## config.mk

```make
export PLATFORM = asap7
export DESIGN_NAME = multicycle_control_fsm
export DESIGN_NICKNAME = d
export VERILOG_FILES = /design/src/rtl/multicycle_control_fsm_pkg.sv /design/src/rtl/multicycle_control_fsm_mem_wait_timer.sv /design/src/rtl/multicycle_control_fsm.sv
export SDC_FILE = /design/constraint.sdc
export NUM_CORES = 1
export LEC_CHECK = 0
export ABC_AREA = 1
export ABC_CLOCK_PERIOD_IN_PS = 570
export BUFFER_PORTS_ARGS = -buffer_cell BUFx2_ASAP7_75t_R
export CORE_ASPECT_RATIO = 0.8
export CORE_UTILIZATION = 35
export CORNER = TC
export DETAILED_ROUTE_END_ITERATION = 7
export PLACE_DENSITY = 0.65
export SYNTH_ARGS = -nofsm -noshare
export SYNTH_HDL_FRONTEND = slang
export SYNTH_HIERARCHICAL = 1
export SYNTH_MINIMUM_KEEP_SIZE = 0
export SYNTH_SLANG_ARGS = --single-unit
```

## constraint.sdc

```tcl
# times in ps, capacitances in fF
create_clock -name i_clk -period 570 [get_ports i_clk]
set_clock_uncertainty 20 [all_clocks]
set_input_delay 114 -clock i_clk [delete_from_list [all_inputs] [get_ports i_clk]]
set_output_delay 114 -clock i_clk [all_outputs]
set_load 0.5 [all_outputs]
```

## src/rtl/multicycle_control_fsm_pkg.sv

```systemverilog
// Shared constants for the multi-cycle RV32I control sequencer: opcodes,
// state encoding, datapath mux selects and the control-word payload.
package multicycle_control_fsm_pkg;

  localparam int unsigned INST_WIDTH = 32;
  localparam int unsigned OPCODE_W   = 7;
  localparam int unsigned STATE_W    = 4;

  localparam logic [OPCODE_W-1:0] OP_LOAD   = 7'b0000011;
  localparam logic [OPCODE_W-1:0] OP_STORE  = 7'b0100011;
  localparam logic [OPCODE_W-1:0] OP_ALUI   = 7'b0010011;
  localparam logic [OPCODE_W-1:0] OP_ALU    = 7'b0110011;
  localparam logic [OPCODE_W-1:0] OP_BRANCH = 7'b1100011;
  localparam logic [OPCODE_W-1:0] OP_JAL    = 7'b1101111;
  localparam logic [OPCODE_W-1:0] OP_JALR   = 7'b1100111;
  localparam logic [OPCODE_W-1:0] OP_LUI    = 7'b0110111;
  localparam logic [OPCODE_W-1:0] OP_AUIPC  = 7'b0010111;

  typedef enum logic [STATE_W-1:0] {
    S_FETCH    = 4'd0,
    S_DECODE   = 4'd1,
    S_EXEC_R   = 4'd2,
    S_EXEC_I   = 4'd3,
    S_MEM_ADDR = 4'd4,
    S_MEM_RD   = 4'd5,
    S_MEM_WR   = 4'd6,
    S_WB_MEM   = 4'd7,
    S_WB_ALU   = 4'd8,
    S_JAL      = 4'd9,
    S_JALR     = 4'd10,
    S_JAL_WB   = 4'd11,
    S_BRANCH   = 4'd12,
    S_LUI      = 4'd13,
    S_TRAP     = 4'd14
  } state_e;

  localparam logic [1:0] SRC_A_PC    = 2'd0;
  localparam logic [1:0] SRC_A_OLDPC = 2'd1;
  localparam logic [1:0] SRC_A_RS1   = 2'd2;
  localparam logic [1:0] SRC_A_ZERO  = 2'd3;

  localparam logic [1:0] SRC_B_RS2   = 2'd0;
  localparam logic [1:0] SRC_B_IMM   = 2'd1;
  localparam logic [1:0] SRC_B_FOUR  = 2'd2;

  localparam logic [1:0] ALU_ADD     = 2'd0;
  localparam logic [1:0] ALU_CMP     = 2'd1;
  localparam logic [1:0] ALU_FUNCT   = 2'd2;

  localparam logic [1:0] RES_ALUOUT  = 2'd0;
  localparam logic [1:0] RES_MEM     = 2'd1;
  localparam logic [1:0] RES_ALU     = 2'd2;

  typedef struct packed {
    logic       mem_read;
    logic       mem_write;
    logic       iord;
    logic       ir_write;
    logic       pc_write;
    logic       reg_write;
    logic [1:0] alu_src_a;
    logic [1:0] alu_src_b;
    logic [1:0] alu_op;
    logic [1:0] result_src;
  } ctrl_t;

  // State following DECODE for a given major opcode; unknown opcodes trap.
  function automatic state_e decode_target(input logic [OPCODE_W-1:0] opcode);
    state_e target;
    case (opcode)
      OP_ALU:    target = S_EXEC_R;
      OP_ALUI:   target = S_EXEC_I;
      OP_LOAD:   target = S_MEM_ADDR;
      OP_STORE:  target = S_MEM_ADDR;
      OP_JAL:    target = S_JAL;
      OP_JALR:   target = S_JALR;
      OP_BRANCH: target = S_BRANCH;
      OP_LUI:    target = S_LUI;
      OP_AUIPC:  target = S_WB_ALU;
      default:   target = S_TRAP;
    endcase
    return target;
  endfunction

endpackage

```

## src/rtl/multicycle_control_fsm_mem_wait_timer.sv

```systemverilog
// Counts not-ready cycles of a shared-memory access; expired once the count
// reaches MEM_TIMEOUT, after which the count holds.
module multicycle_control_fsm_mem_wait_timer #(
  parameter int unsigned MEM_TIMEOUT = 16
) (
  input  logic clk,
  input  logic rst,
  input  logic clear,
  input  logic enable,
  output logic expired
);

  localparam int unsigned CNT_W = $clog2(MEM_TIMEOUT + 1);

  logic [CNT_W-1:0] count;

  always_ff @(posedge clk) begin
    if (rst || clear) begin
      count <= '0;
    end else if (enable && !expired) begin
      count <= count + CNT_W'(1);
    end
  end

  assign expired = (count == CNT_W'(MEM_TIMEOUT));

endmodule

```

## src/rtl/multicycle_control_fsm.sv

```systemverilog
// Main control sequencer of the multi-cycle RV32I datapath: steps each
// instruction through fetch/decode/execute/memory/writeback, traps on faults.
module multicycle_control_fsm
  import multicycle_control_fsm_pkg::*;
#(
  parameter int unsigned MEM_TIMEOUT = 16,
  parameter int unsigned INSTRET_W   = 32
) (
  input  logic                  i_clk,
  input  logic                  i_rst,
  input  logic [OPCODE_W-1:0]   i_opcode,
  input  logic                  i_mem_ready,
  input  logic                  i_branch_taken,
  output logic [OPCODE_W-1:0]   o_imm_opcode,
  output logic                  o_mem_read,
  output logic                  o_mem_write,
  output logic                  o_iord,
  output logic                  o_ir_write,
  output logic                  o_pc_write,
  output logic                  o_reg_write,
  output logic [1:0]            o_alu_src_a,
  output logic [1:0]            o_alu_src_b,
  output logic [1:0]            o_alu_op,
  output logic [1:0]            o_result_src,
  output logic [STATE_W-1:0]    o_state,
  output logic                  o_illegal,
  output logic [INSTRET_W-1:0]  o_instret
);

  state_e state;
  state_e state_next;
  ctrl_t  ctrl;
  ctrl_t  ctrl_gated;
  logic   wait_state;
  logic   wait_expired;
  logic   timer_clear;
  logic   retire;

  always_ff @(posedge i_clk) begin
    if (i_rst) begin
      state <= S_FETCH;
    end else begin
      state <= state_next;
    end
  end

  // Timer restarts on every state change, so each wait state starts from zero.
  assign wait_state  = (state == S_FETCH) || (state == S_MEM_RD) || (state == S_MEM_WR);
  assign timer_clear = (state_next != state);

  multicycle_control_fsm_mem_wait_timer #(
    .MEM_TIMEOUT (MEM_TIMEOUT)
  ) u_mem_wait_timer (
    .clk     (i_clk),
    .rst     (i_rst),
    .clear   (timer_clear),
    .enable  (wait_state && !i_mem_ready),
    .expired (wait_expired)
  );

  always_comb begin
    state_next = state;
    ctrl       = '0;
    case (state)
      S_FETCH: begin
        ctrl.mem_read   = 1'b1;
        ctrl.iord       = 1'b0;
        ctrl.alu_src_a  = SRC_A_PC;
        ctrl.alu_src_b  = SRC_B_FOUR;
        ctrl.alu_op     = ALU_ADD;
        ctrl.result_src = RES_ALU;
        if (i_mem_ready) begin
          ctrl.ir_write = 1'b1;
          ctrl.pc_write = 1'b1;
          state_next    = S_DECODE;
        end else if (wait_expired) begin
          state_next = S_TRAP;
        end
      end
      S_DECODE: begin
        ctrl.alu_src_a = SRC_A_OLDPC;
        ctrl.alu_src_b = SRC_B_IMM;
        ctrl.alu_op    = ALU_ADD;
        state_next     = decode_target(i_opcode);
      end
      S_EXEC_R: begin
        ctrl.alu_src_a = SRC_A_RS1;
        ctrl.alu_src_b = SRC_B_RS2;
        ctrl.alu_op    = ALU_FUNCT;
        state_next     = S_WB_ALU;
      end
      S_EXEC_I: begin
        ctrl.alu_src_a = SRC_A_RS1;
        ctrl.alu_src_b = SRC_B_IMM;
        ctrl.alu_op    = ALU_FUNCT;
        state_next     = S_WB_ALU;
      end
      S_LUI: begin
        ctrl.alu_src_a = SRC_A_ZERO;
        ctrl.alu_src_b = SRC_B_IMM;
        ctrl.alu_op    = ALU_ADD;
        state_next     = S_WB_ALU;
      end
      S_MEM_ADDR: begin
        ctrl.alu_src_a = SRC_A_RS1;
        ctrl.alu_src_b = SRC_B_IMM;
        ctrl.alu_op    = ALU_ADD;
        state_next     = (o_imm_opcode == OP_LOAD) ? S_MEM_RD : S_MEM_WR;
      end
      S_MEM_RD: begin
        ctrl.mem_read = 1'b1;
        ctrl.iord     = 1'b1;
        if (i_mem_ready) begin
          state_next = S_WB_MEM;
        end else if (wait_expired) begin
          state_next = S_TRAP;
        end
      end
      S_MEM_WR: begin
        ctrl.mem_write = 1'b1;
        ctrl.iord      = 1'b1;
        if (i_mem_ready) begin
          state_next = S_FETCH;
        end else if (wait_expired) begin
          state_next = S_TRAP;
        end
      end
      S_WB_MEM: begin
        ctrl.reg_write  = 1'b1;
        ctrl.result_src = RES_MEM;
        state_next      = S_FETCH;
      end
      S_WB_ALU: begin
        ctrl.reg_write  = 1'b1;
        ctrl.result_src = RES_ALUOUT;
        state_next      = S_FETCH;
      end
      S_JAL: begin
        // PC takes the DECODE target while the ALU forms the link address.
        ctrl.pc_write   = 1'b1;
        ctrl.result_src = RES_ALUOUT;
        ctrl.alu_src_a  = SRC_A_OLDPC;
        ctrl.alu_src_b  = SRC_B_FOUR;
        ctrl.alu_op     = ALU_ADD;
        state_next      = S_WB_ALU;
      end
      S_JALR: begin
        ctrl.pc_write   = 1'b1;
        ctrl.result_src = RES_ALU;
        ctrl.alu_src_a  = SRC_A_RS1;
        ctrl.alu_src_b  = SRC_B_IMM;
        ctrl.alu_op     = ALU_ADD;
        state_next      = S_JAL_WB;
      end
      S_JAL_WB: begin
        ctrl.alu_src_a = SRC_A_OLDPC;
        ctrl.alu_src_b = SRC_B_FOUR;
        ctrl.alu_op    = ALU_ADD;
        state_next     = S_WB_ALU;
      end
      S_BRANCH: begin
        ctrl.alu_src_a  = SRC_A_RS1;
        ctrl.alu_src_b  = SRC_B_RS2;
        ctrl.alu_op     = ALU_CMP;
        ctrl.pc_write   = i_branch_taken;
        ctrl.result_src = RES_ALUOUT;
        state_next      = S_FETCH;
      end
      S_TRAP: begin
        state_next = S_TRAP;
      end
      default: begin
        state_next = S_TRAP;
      end
    endcase
  end

  // No strobe or enable may leak out while reset is held.
  assign ctrl_gated   = i_rst ? '0 : ctrl;
  assign o_mem_read   = ctrl_gated.mem_read;
  assign o_mem_write  = ctrl_gated.mem_write;
  assign o_iord       = ctrl_gated.iord;
  assign o_ir_write   = ctrl_gated.ir_write;
  assign o_pc_write   = ctrl_gated.pc_write;
  assign o_reg_write  = ctrl_gated.reg_write;
  assign o_alu_src_a  = ctrl_gated.alu_src_a;
  assign o_alu_src_b  = ctrl_gated.alu_src_b;
  assign o_alu_op     = ctrl_gated.alu_op;
  assign o_result_src = ctrl_gated.result_src;
  assign o_state      = state;

  assign retire = (state_next == S_FETCH) && (state != S_FETCH) && (state != S_TRAP);

  always_ff @(posedge i_clk) begin
    if (i_rst) begin
      o_imm_opcode <= '0;
      o_illegal    <= 1'b0;
      o_instret    <= '0;
    end else begin
      if (state == S_DECODE) begin
        o_imm_opcode <= i_opcode;
      end
      if (state_next == S_TRAP) begin
        o_illegal <= 1'b1;
      end
      if (retire) begin
        o_instret <= o_instret + INSTRET_W'(1);
      end
    end
  end

endmodule

```

After elaboration in Yosys (flattened, before gate mapping)
Index checks and enable logic that the tools add are counted.
W data, S select, Z words.

storage, ports and cells
  register bits = 49
  bits of input ports = 11
  output and inout port bits = 58
  word-level logic and storage cells = 73

operators by class
  add/sub/neg operators = 2
  eq/ne operators = 27
  muxes and demuxes = 17
  reduce and logical (&&, ||, !) cells = 22

operators with widths
  operator                 number
  $pmux W4 S8              2
  $pmux W6 S8              1
  $add A32 B1 Y32 const B  1
  $eq A4 B4 Y1 const B     7
  $eq A7 B6 Y1 const B     3
  $eq A7 B7 Y1 const B     3
  $eq A4 B3 Y1 const B     4
  $mux W4                  4
  $reduce_or A2 Y1         8
  $eq A7 B2 Y1 const B     2
  $eq A7 B5 Y1 const B     2
  $mux W14                 1
  $eq A4 B2 Y1 const B     2
  $logic_not A4 Y1         2
  $add A5 B1 Y5 const B    1
  $eq A5 B5 Y1 const B     1
  $mux W1                  5
  $reduce_or A5 Y1         1
  $eq A4 B1 Y1 const B     1
  $logic_and A1 B1 Y1      4
  $mux W2                  2
  $ne A4 B4 Y1             1
  $ne A4 B4 Y1 const B     1
  $pmux W2 S2              1
  other kinds (5)          8

Longest topological paths before layout
Gate-level depths: netlist (run 1).

  depth in word-level cells = 7
  depth in mapped cells = 16
  depth with buffers taken out = 15

Modules after synthesis
Netlist (run 1), hierarchy kept.

modules (own cells, without submodules)
  module                                 instances  cells an instance  area each (um^2)  sequential area each (um^2)
  multicycle_control_fsm                 1          433                50.432            12.830
  multicycle_control_fsm_mem_wait_timer  1          38                 4.636             1.458

Worst setup path before layout (run 1)
Ideal clock, no wire load.

  path type = input to register
  start = input i_opcode[6]
  end = register u_mem_wait_timer.count[2]
  setup time = 18.5 ps
  data arrival time = 387.2 ps
  required time = 531.5 ps
  path slack = 144.2 ps
  cell stages on the path = 13
  buffers on the path = 1
  cells stage by stage = BUFx2 > NOR2x1 > INVx1 > NOR2x1 > NOR3x1 > OAI21x1 > NAND2x1 > XOR2x2 > OR3x1 > NOR2x1 > INVx1 > AOI21x1 > OA21x2

between the ends
  longest elaborated chain between the ends = 6
  elaborated cells on any way between the ends = 14
  classes of those cells = eq/ne: 10; mux: 2; reduce/logical: 2

RTL lines
  element                                       RTL line                                     source
  start, declared                               multicycle_control_fsm.sv:11                 input logic [OPCODE_W-1:0] i_opcode,
  $eq A7 B6 Y1 or $eq A7 B2 Y1 (tied branches)  multicycle_control_fsm_pkg.sv:70             case (opcode)
  $reduce_or A2 Y1 (no line)                    n/a
  $pmux W4 S8 *                                 multicycle_control_fsm_pkg.sv:70
  $pmux W4 S8 *                                 multicycle_control_fsm.sv:64                 case (state)
  $ne A4 B4 Y1 *                                multicycle_control_fsm.sv:49                 assign timer_clear = (state_next != state);
  net timer_clear                               multicycle_control_fsm.sv:36                 logic timer_clear;
  $logic_or A1 B1 Y1 *                          multicycle_control_fsm_mem_wait_timer.sv:18  if (rst || clear) begin
  end signal, assigned                          multicycle_control_fsm_mem_wait_timer.sv:21  count <= count + CNT_W'(1);
  end, declared                                 multicycle_control_fsm_mem_wait_timer.sv:15  logic [CNT_W-1:0] count;

Mark *: on every way through the listed nets, which the timed path passes. The rest lies on a longest branch.
A chain may end at the register's enable or synchronous reset.

Worst setup path after layout (run 1)
  start = register state[1] (netlist: o_state[1])
  end = output o_alu_src_a[0]

between the ends
  longest elaborated chain between the ends = 4
  elaborated cells on any way between the ends = 14
  classes of those cells = eq/ne: 9; mux: 2; reduce/logical: 3

RTL lines
  element                                       RTL line                       source
  start, declared                               multicycle_control_fsm.sv:30   state_e state;
  start signal, assigned                        multicycle_control_fsm.sv:43   state <= state_next;
  $eq A4 B4 Y1 or $eq A4 B3 Y1 (tied branches)  multicycle_control_fsm.sv:64
  $reduce_or A2 Y1 (no line)                    n/a
  $pmux W6 S8 *                                 multicycle_control_fsm.sv:64
  $mux W14 *                                    multicycle_control_fsm.sv:179  assign ctrl_gated = i_rst ? '0 : ctrl;
  end, declared                                 multicycle_control_fsm.sv:21   output logic [1:0] o_alu_src_a,

Every way passes the cells marked *; elsewhere a longest branch is shown, timed or not.

==> results of run 1 <==
-- routing by layer --
metal	wire, um	track usage	vias to the layer above
M4	83	0.01892	54
M6	0	0	0
M2	475	0.1579	2080
M7	0	0	-
M3	489	0.1157	169
M5	46	0.02425	0
M1	-	-	1598
-- state kept, by name (all words and copies together), names as in the netlist --
signal / cells
o_instret: 32
o_imm_opcode: 7
u_mem_wait_timer/count: 5
o_state: 4
o_illegal: 1
-- Yosys cell counts (all sizes together) --
cell / n / area [um2]
NAND2: 98 / 8.923
INV: 72 / 3.324
NOR2: 50 / 4.491
AOI21: 49 / 5.715
DFFHQN: 49 / 14.29
XOR2: 31 / 4.986
AND3: 21 / 1.852
OA21: 20 / 2.041
BUF: 17 / 1.720
AND2: 16 / 1.575
OAI21: 13 / 1.516
NOR3: 10 / 1.604
AO21: 7 / 0.6124
NAND3: 5 / 0.8019
AOI211: 3 / 0.5249
OR3: 3 / 0.2624
AND4: 2 / 0.2041
AND5: 1 / 0.1166
AO221: 1 / 0.1458
OAI22: 1 / 0.1458
OR4: 1 / 0.1021
OR5: 1 / 0.1166
-- worst max path at each step --
stage	endpoint	slack, ps	depth (start not counted)
3_5_place_dp	o_instret[15]	102	13
4_1_cts	o_alu_src_a[0]	99	6
3_3_place_gp	o_instret[21]	107	13
2_1_floorplan	u_mem_wait_timer/count[2]	144	13
5_1_grt	o_alu_src_a[0]	84	6
6_report	o_alu_src_a[0]	101	6
-- layout by cell type (no fill, tap or decap) --
| cell type | n |
|---|---|
| NAND2x1 | 92 |
| BUFx2 | 68 |
| INVx1 | 65 |
| AOI21x1 | 49 |
| DFFHQNx1 | 49 |
| NOR2x1 | 48 |
| XOR2x2 | 30 |
| AND3x1 | 20 |
| OA21x2 | 20 |
| AND2x2 | 13 |
| OAI21x1 | 13 |
| NOR3x1 | 10 |
| AO21x1 | 7 |
| NAND2x2 | 6 |
| NAND3x1 | 5 |
| BUFx4 | 5 |
| INVx2 | 4 |
| AND2x4 | 3 |
| AOI211x1 | 3 |
| OR3x1 | 3 |
| BUFx3 | 3 |
| INVx4 | 2 |
| NOR2x2 | 2 |
| AND4x1 | 2 |
| BUFx6f | 2 |
| XOR2x1 | 1 |
| AO221x1 | 1 |
| OAI22x1 | 1 |
| AND5x1 | 1 |
| OR4x1 | 1 |
| OR5x1 | 1 |
| BUFx4f | 1 |
| INVx6 | 1 |
| INVx5 | 1 |
| INVx3 | 1 |
| AND3x2 | 1 |
-- kinds of logic (layout without fill, tap and decap cells) --
group | after synthesis | in the layout | share of synthesized area
AND/OR/NAND/NOR | 208 | 208 | 0.3640
AO/OA/AOI/OAI | 94 | 94 | 0.1943
buffers and inverters | 89 | 153 | 0.09161
flip-flops | 49 | 49 | 0.2595
XOR/XNOR | 31 | 31 | 0.09055
-- worst min-delay path, stage by stage, from the launching register on --
cell	delay, ps
DFFHQNx1	54
INVx1	12
OA21x2	24
-- power by group --
part / switching [W] / leakage, nW / internal (W) / total, W
clock: 0.0000377 / 1.01 / 0.0000216 / 0.0000593
combinational: 0.000166 / 44.7 / 0.0000914 / 0.000257
sequential: 0.0000185 / 10.8 / 0.000122 / 0.000141
total: 0.000222 / 56.5 / 0.000235 / 0.000457
-- metrics by stage --
step           total power, W  hold slack (ps)
6_report            0.0004572            51.54
3_5_place_dp        0.0004041            52.68
5_1_grt             0.0004774            54.24
4_1_cts             0.0004615            51.89
2_1_floorplan       0.0003702            46.31
3_3_place_gp        0.0004049            51.02
-- layout make-up --
cell class	count	area (um2)	share of cell area
Clock buffer	6	0.6269	0.01010
Clock inverter	2	0.2187	0.003522
Inverter	72	3.324	0.05353
Multi-Input combinational cell	333	35.74	0.5755
Sequential cell	49	14.29	0.2301
Tap cell	82	2.391	0.03851
Timing Repair Buffer	73	5.511	0.08875
==> metrics, run 1 <==
outcome finished, final reports clean; Max H-tree Level 2; synth warn 33; gr ovfl total 0; drt via density 6.323; max cap viols 0; RSZ-0062 raised after global routing no; CP arrival 335 ps; CTS Buffer Depth 2; syn_nets 482; DRT Pass-1 Iters 4; final setup fails 0; CTS tree done; largest net degree at the start of global routing 39; GRT Overall Usage 0.06442; register area share after synthesis 0.2595; wire length per cell 1.776 um; P&R area growth vs syn 12.76%; Post-DP Area 61.25 um2; hold wc startpoint o_imm_opcode[6]; Pwr Density 7363 nW/um2; critical path class flop to output pin; Critical R2R Launch o_state[1]; Netlist cell types 33; R2R depth 10; routability congestion estimate 0.5450; Buf/Inv on CP 3; post-layout minimum cycle time 469.4 ps; DIE AREA 211.8 um2; starting density of the core 0.3557; Cell Rows 41; Post-Syn Instances 471; VDD IR max 2428 uV; first-pass GRT wire length 1798 um; # DRC 0; Root Driver BUFx4; Critical R2R Capture o_instret[15]; clock sinks 49; WP data required 436 ps; Core Util, Final 0.4011; post-route cell area 62.10 um2; Slew Limit Fails 0; Leak Pwr 56.51 nW; Routed WL 1096 um; worst hold path type flop to flop; nets 545; Post-CTS Setup Bufs 0; FF+latch count, synth 49; CP cell instances INVx4, NOR2x2, NAND2x2, INVx2, OA21x2, BUFx2; flop2flop setup slack 120 ps; Filler cells 810; CTS Hold Buffers Added 0; mapped cell area 55.07 um2; PnR worst setup slack 100.6 ps; hold depth 2; # resized after CTS 0; Worst Tran Pin Value 176.7 ps; IO Count 69; number of DRC markers in iteration 0 62; crit path max-delay cell type DFFHQNx1; Vert. Die Dim 13.22 um; antenna fix cells 0; share of cells above drive strength 1 0.3047; Slew HR 0.4477; Inst Count DP 609; final setup TNS 0 ps; post-detail-place hpwl 866 um; Hold EP o_imm_opcode[6]; CP Max Fanout 10; Fin. Hold Viols 0; core area 154.8 um2; CP max stage delay 91 ps; Max Clock Freq 2131 MHz; number of port buffers 68; CTS clk-pin slew, worst paths 27 ps; Die X 16.02 um; syn avg cell area 0.1169 um2; vias post-DR 3,901; dpl ws 102.4 ps; clock latency on the worst-skew pair 61 ps; Critical Path Start o_state[1]; final worst path period share 0.8234; Top Family by Delay on Critical Path flip-flops; non-filler instance count after layout 617; Critical Path Source Type flop; CTS Buf Count 5; vias in the first global route 3,796; ANT nets after route 0; CP Capture Type output pin
Note: power is estimated with default switching activity, not from simulation.
==> run 2, diff against run 1 <==
ABC_AREA = 0   (was 1)
ABC_CLOCK_PERIOD_IN_PS = 490   (was 570)
PLACE_DENSITY = 0.66   (was 0.65)
clock period = 490 ps   (was 570 ps; I/O delays follow)
==> metrics, run 2 <==
Post-Syn Instances 400; crit path max-delay cell type DFFHQNx1; post-layout minimum cycle time 464.7 ps; Routed WL 1078 um; Leak Pwr 52.46 nW; Filler cells 658; non-filler instance count after layout 542; core area 133.5 um2; Synth area leaders DFFHQNx1 (30%), AND3x1 (5.9%), INVx1 (5.5%), OA21x2 (4.7%), OA211x2 (4.4%); clock latency on the worst-skew pair 59 ps; ANT nets after route 0; antenna fix cells 0; FF+latch area 14.29 um2; routability congestion estimate 0.5473; most frequent cells after synthesis INVx1 (60), DFFHQNx1 (49), AND3x1 (32); CTS clk-pin slew, worst paths 28 ps; vias post-DR 3,893; CP max stage delay 92 ps; flop2flop setup slack 32 ps; vias in the first global route 3,575; number of port buffers 68; WP data required 372 ps; Multi-input gate area 28.64 um2; Top Family by Delay on Critical Path buffers and inverters; Root Driver BUFx4; FF+latch count, synth 49; post-route cell area 55.08 um2; Vert. Die Dim 12.46 um; Max Clock Freq 2152 MHz; P&R area growth vs syn 15.11%; Slew Limit Fails 0; Core Util, Final 0.4125; first-pass GRT wire length 1718 um; # DRC 0; number of DRC markers in iteration 0 39; Netlist cell types 39; Pwr Density 9405 nW/um2; wire length per cell 1.989 um; final setup fails 0; post-synthesis simple-gate area fraction 0.3358; largest net degree at the start of global routing 25; VDD IR max 2218 uV; Critical R2R Capture o_instret[21]; Reg with most FFs o_instret; Critical R2R Launch o_state[2]; max reg flops 32; biggest regs o_instret (32), o_imm_opcode (7), u_mem_wait_timer/count (5); Post-synth top flop DFFHQNx1; final worst path period share 0.9484; share of cells above drive strength 1 0.3820; synth warn 33; critical path class flop to output pin; max cap viols 0; complex-gate fraction of the synthesized area 0.2169; outcome finished, final reports clean; DIE AREA 187.8 um2; register area share after synthesis 0.2986; Buf/Inv on CP 4; commonest cells after routing, fill and taps aside BUFx2 (69), INVx1 (60), DFFHQNx1 (49), AND3x1 (32), OA21x2 (22); CTS Hold Buffers Added 0; share of flip-flops with an asynchronous set or reset 0; Crit path depth 8; Synth area leader DFFHQNx1; most common cell in the netlist INVx1; XOR/XNOR Fraction of Synth Area 0.04570; final setup TNS 0 ps; post-synthesis adder-cell area fraction 0; Post-CTS Setup Bufs 0; Die X 15.07 um; nets 477; Slew HR 0.6441; mapped cell area 47.85 um2; IO Count 69; worst hold path type flop to flop; Max H-tree Level 2; R2R depth 8; cell mode on critical path BUFx3; Post-DP Area 54.38 um2; RSZ-0062 raised after global routing no; Hold EP o_illegal; CP arrival 347 ps; # resized after CTS 0; CP Max Fanout 9; largest family of logic cells by synthesized area simple AND/OR/NAND/NOR gates; hold wc startpoint o_illegal; gr ovfl total 0; hold depth 1; Cell Rows 38; drt via density 7.183; GRT Overall Usage 0.07037; Fin. Hold Viols 0; Worst Tran Pin Value 113.9 ps; CP cell instances BUFx3, INVx1, BUFx3, AND3x1, AO21x1, OR2x2, OA211x2, BUFx2; CTS tree done; DRT Pass-1 Iters 3; syn_nets 411; share of the synthesized area in the top cell type 0.2986; syn avg cell area 0.1196 um2; CTS Buffer Depth 2; Critical Path Source Type flop; CTS Buf Count 5; CP Capture Type output pin; clock sinks 49; post-detail-place hpwl 841.2 um; starting density of the core 0.3584; Inst Count DP 535; commonest non-fill, non-tap cell in the layout BUFx2
run 2: worst max-delay path by stage:
| stage | slack (ps) | from | endpoint |
|---|---|---|---|
| CTS | 26 | o_state[1] | o_alu_src_b[0] |
| global placement | 38 | i_opcode[2] | o_instret[21] |
| floorplan | 84 | u_mem_wait_timer/count[0] | o_instret[11] |
| detailed placement | 35 | i_opcode[2] | o_instret[21] |
| global route | 15 | o_state[1] | o_alu_src_b[0] |
| finish | 25 | o_state[1] | o_alu_src_b[0] |
run 2: worst reg2reg max path, stage by stage, from the launching register on:
cell and delay (ps):
DFFHQNx1 97, BUFx3 46, AND3x1 36, AO32x1 41
OR3x1 41, OR4x1 76, BUFx6f 43, OR4x1 39
AND3x1 17
run 2: where the power goes:
| group | leakage, nW | switching (W) | internal [W] |
|---|---|---|---|
| logic | 40.9 | 0.000165 | 0.000134 |
| clock network | 0.801 | 0.0000368 | 0.0000244 |
| registers | 10.8 | 0.0000180 | 0.000139 |
| total | 52.5 | 0.000220 | 0.000298 |
run 2: kinds of logic (layout without fill, tap and decap cells):
group                     count (synthesis)  after routing
and+or+nand+nor                         161            161
DFF                                      49             49
xor gates and xnor gates                 13             13
buffers and inverters                    88            154
AOI/OAI and AO/OA                        89             89
run 2: per-stage QoR:
step	setup slack, ps	hold slack (ps)	total power, W
floorplan	84.19	31.94	0.0004025
global placement	38.44	34.61	0.0004594
detailed placement	34.79	35.11	0.0004607
CTS	26.05	34.92	0.0005184
global route	14.62	37.07	0.0005370
finish	25.30	34.76	0.0005180
run 2: cell type report:
cell class,count,share of cell area
clock buffer,7,0.01271
sequential,49,0.2594
timing repair buffer,84,0.1165
multi-input combinational,263,0.5199
inverter,63,0.05135
tap,76,0.04023
run 2: layer usage:
metal,track usage,wire length (um),part of all wire
M7,0,0,0
M6,0,0,0
M5,0.01538,26,0.024
M4,0.02832,119,0.11
M3,0.1287,479,0.44
M2,0.1715,453,0.42
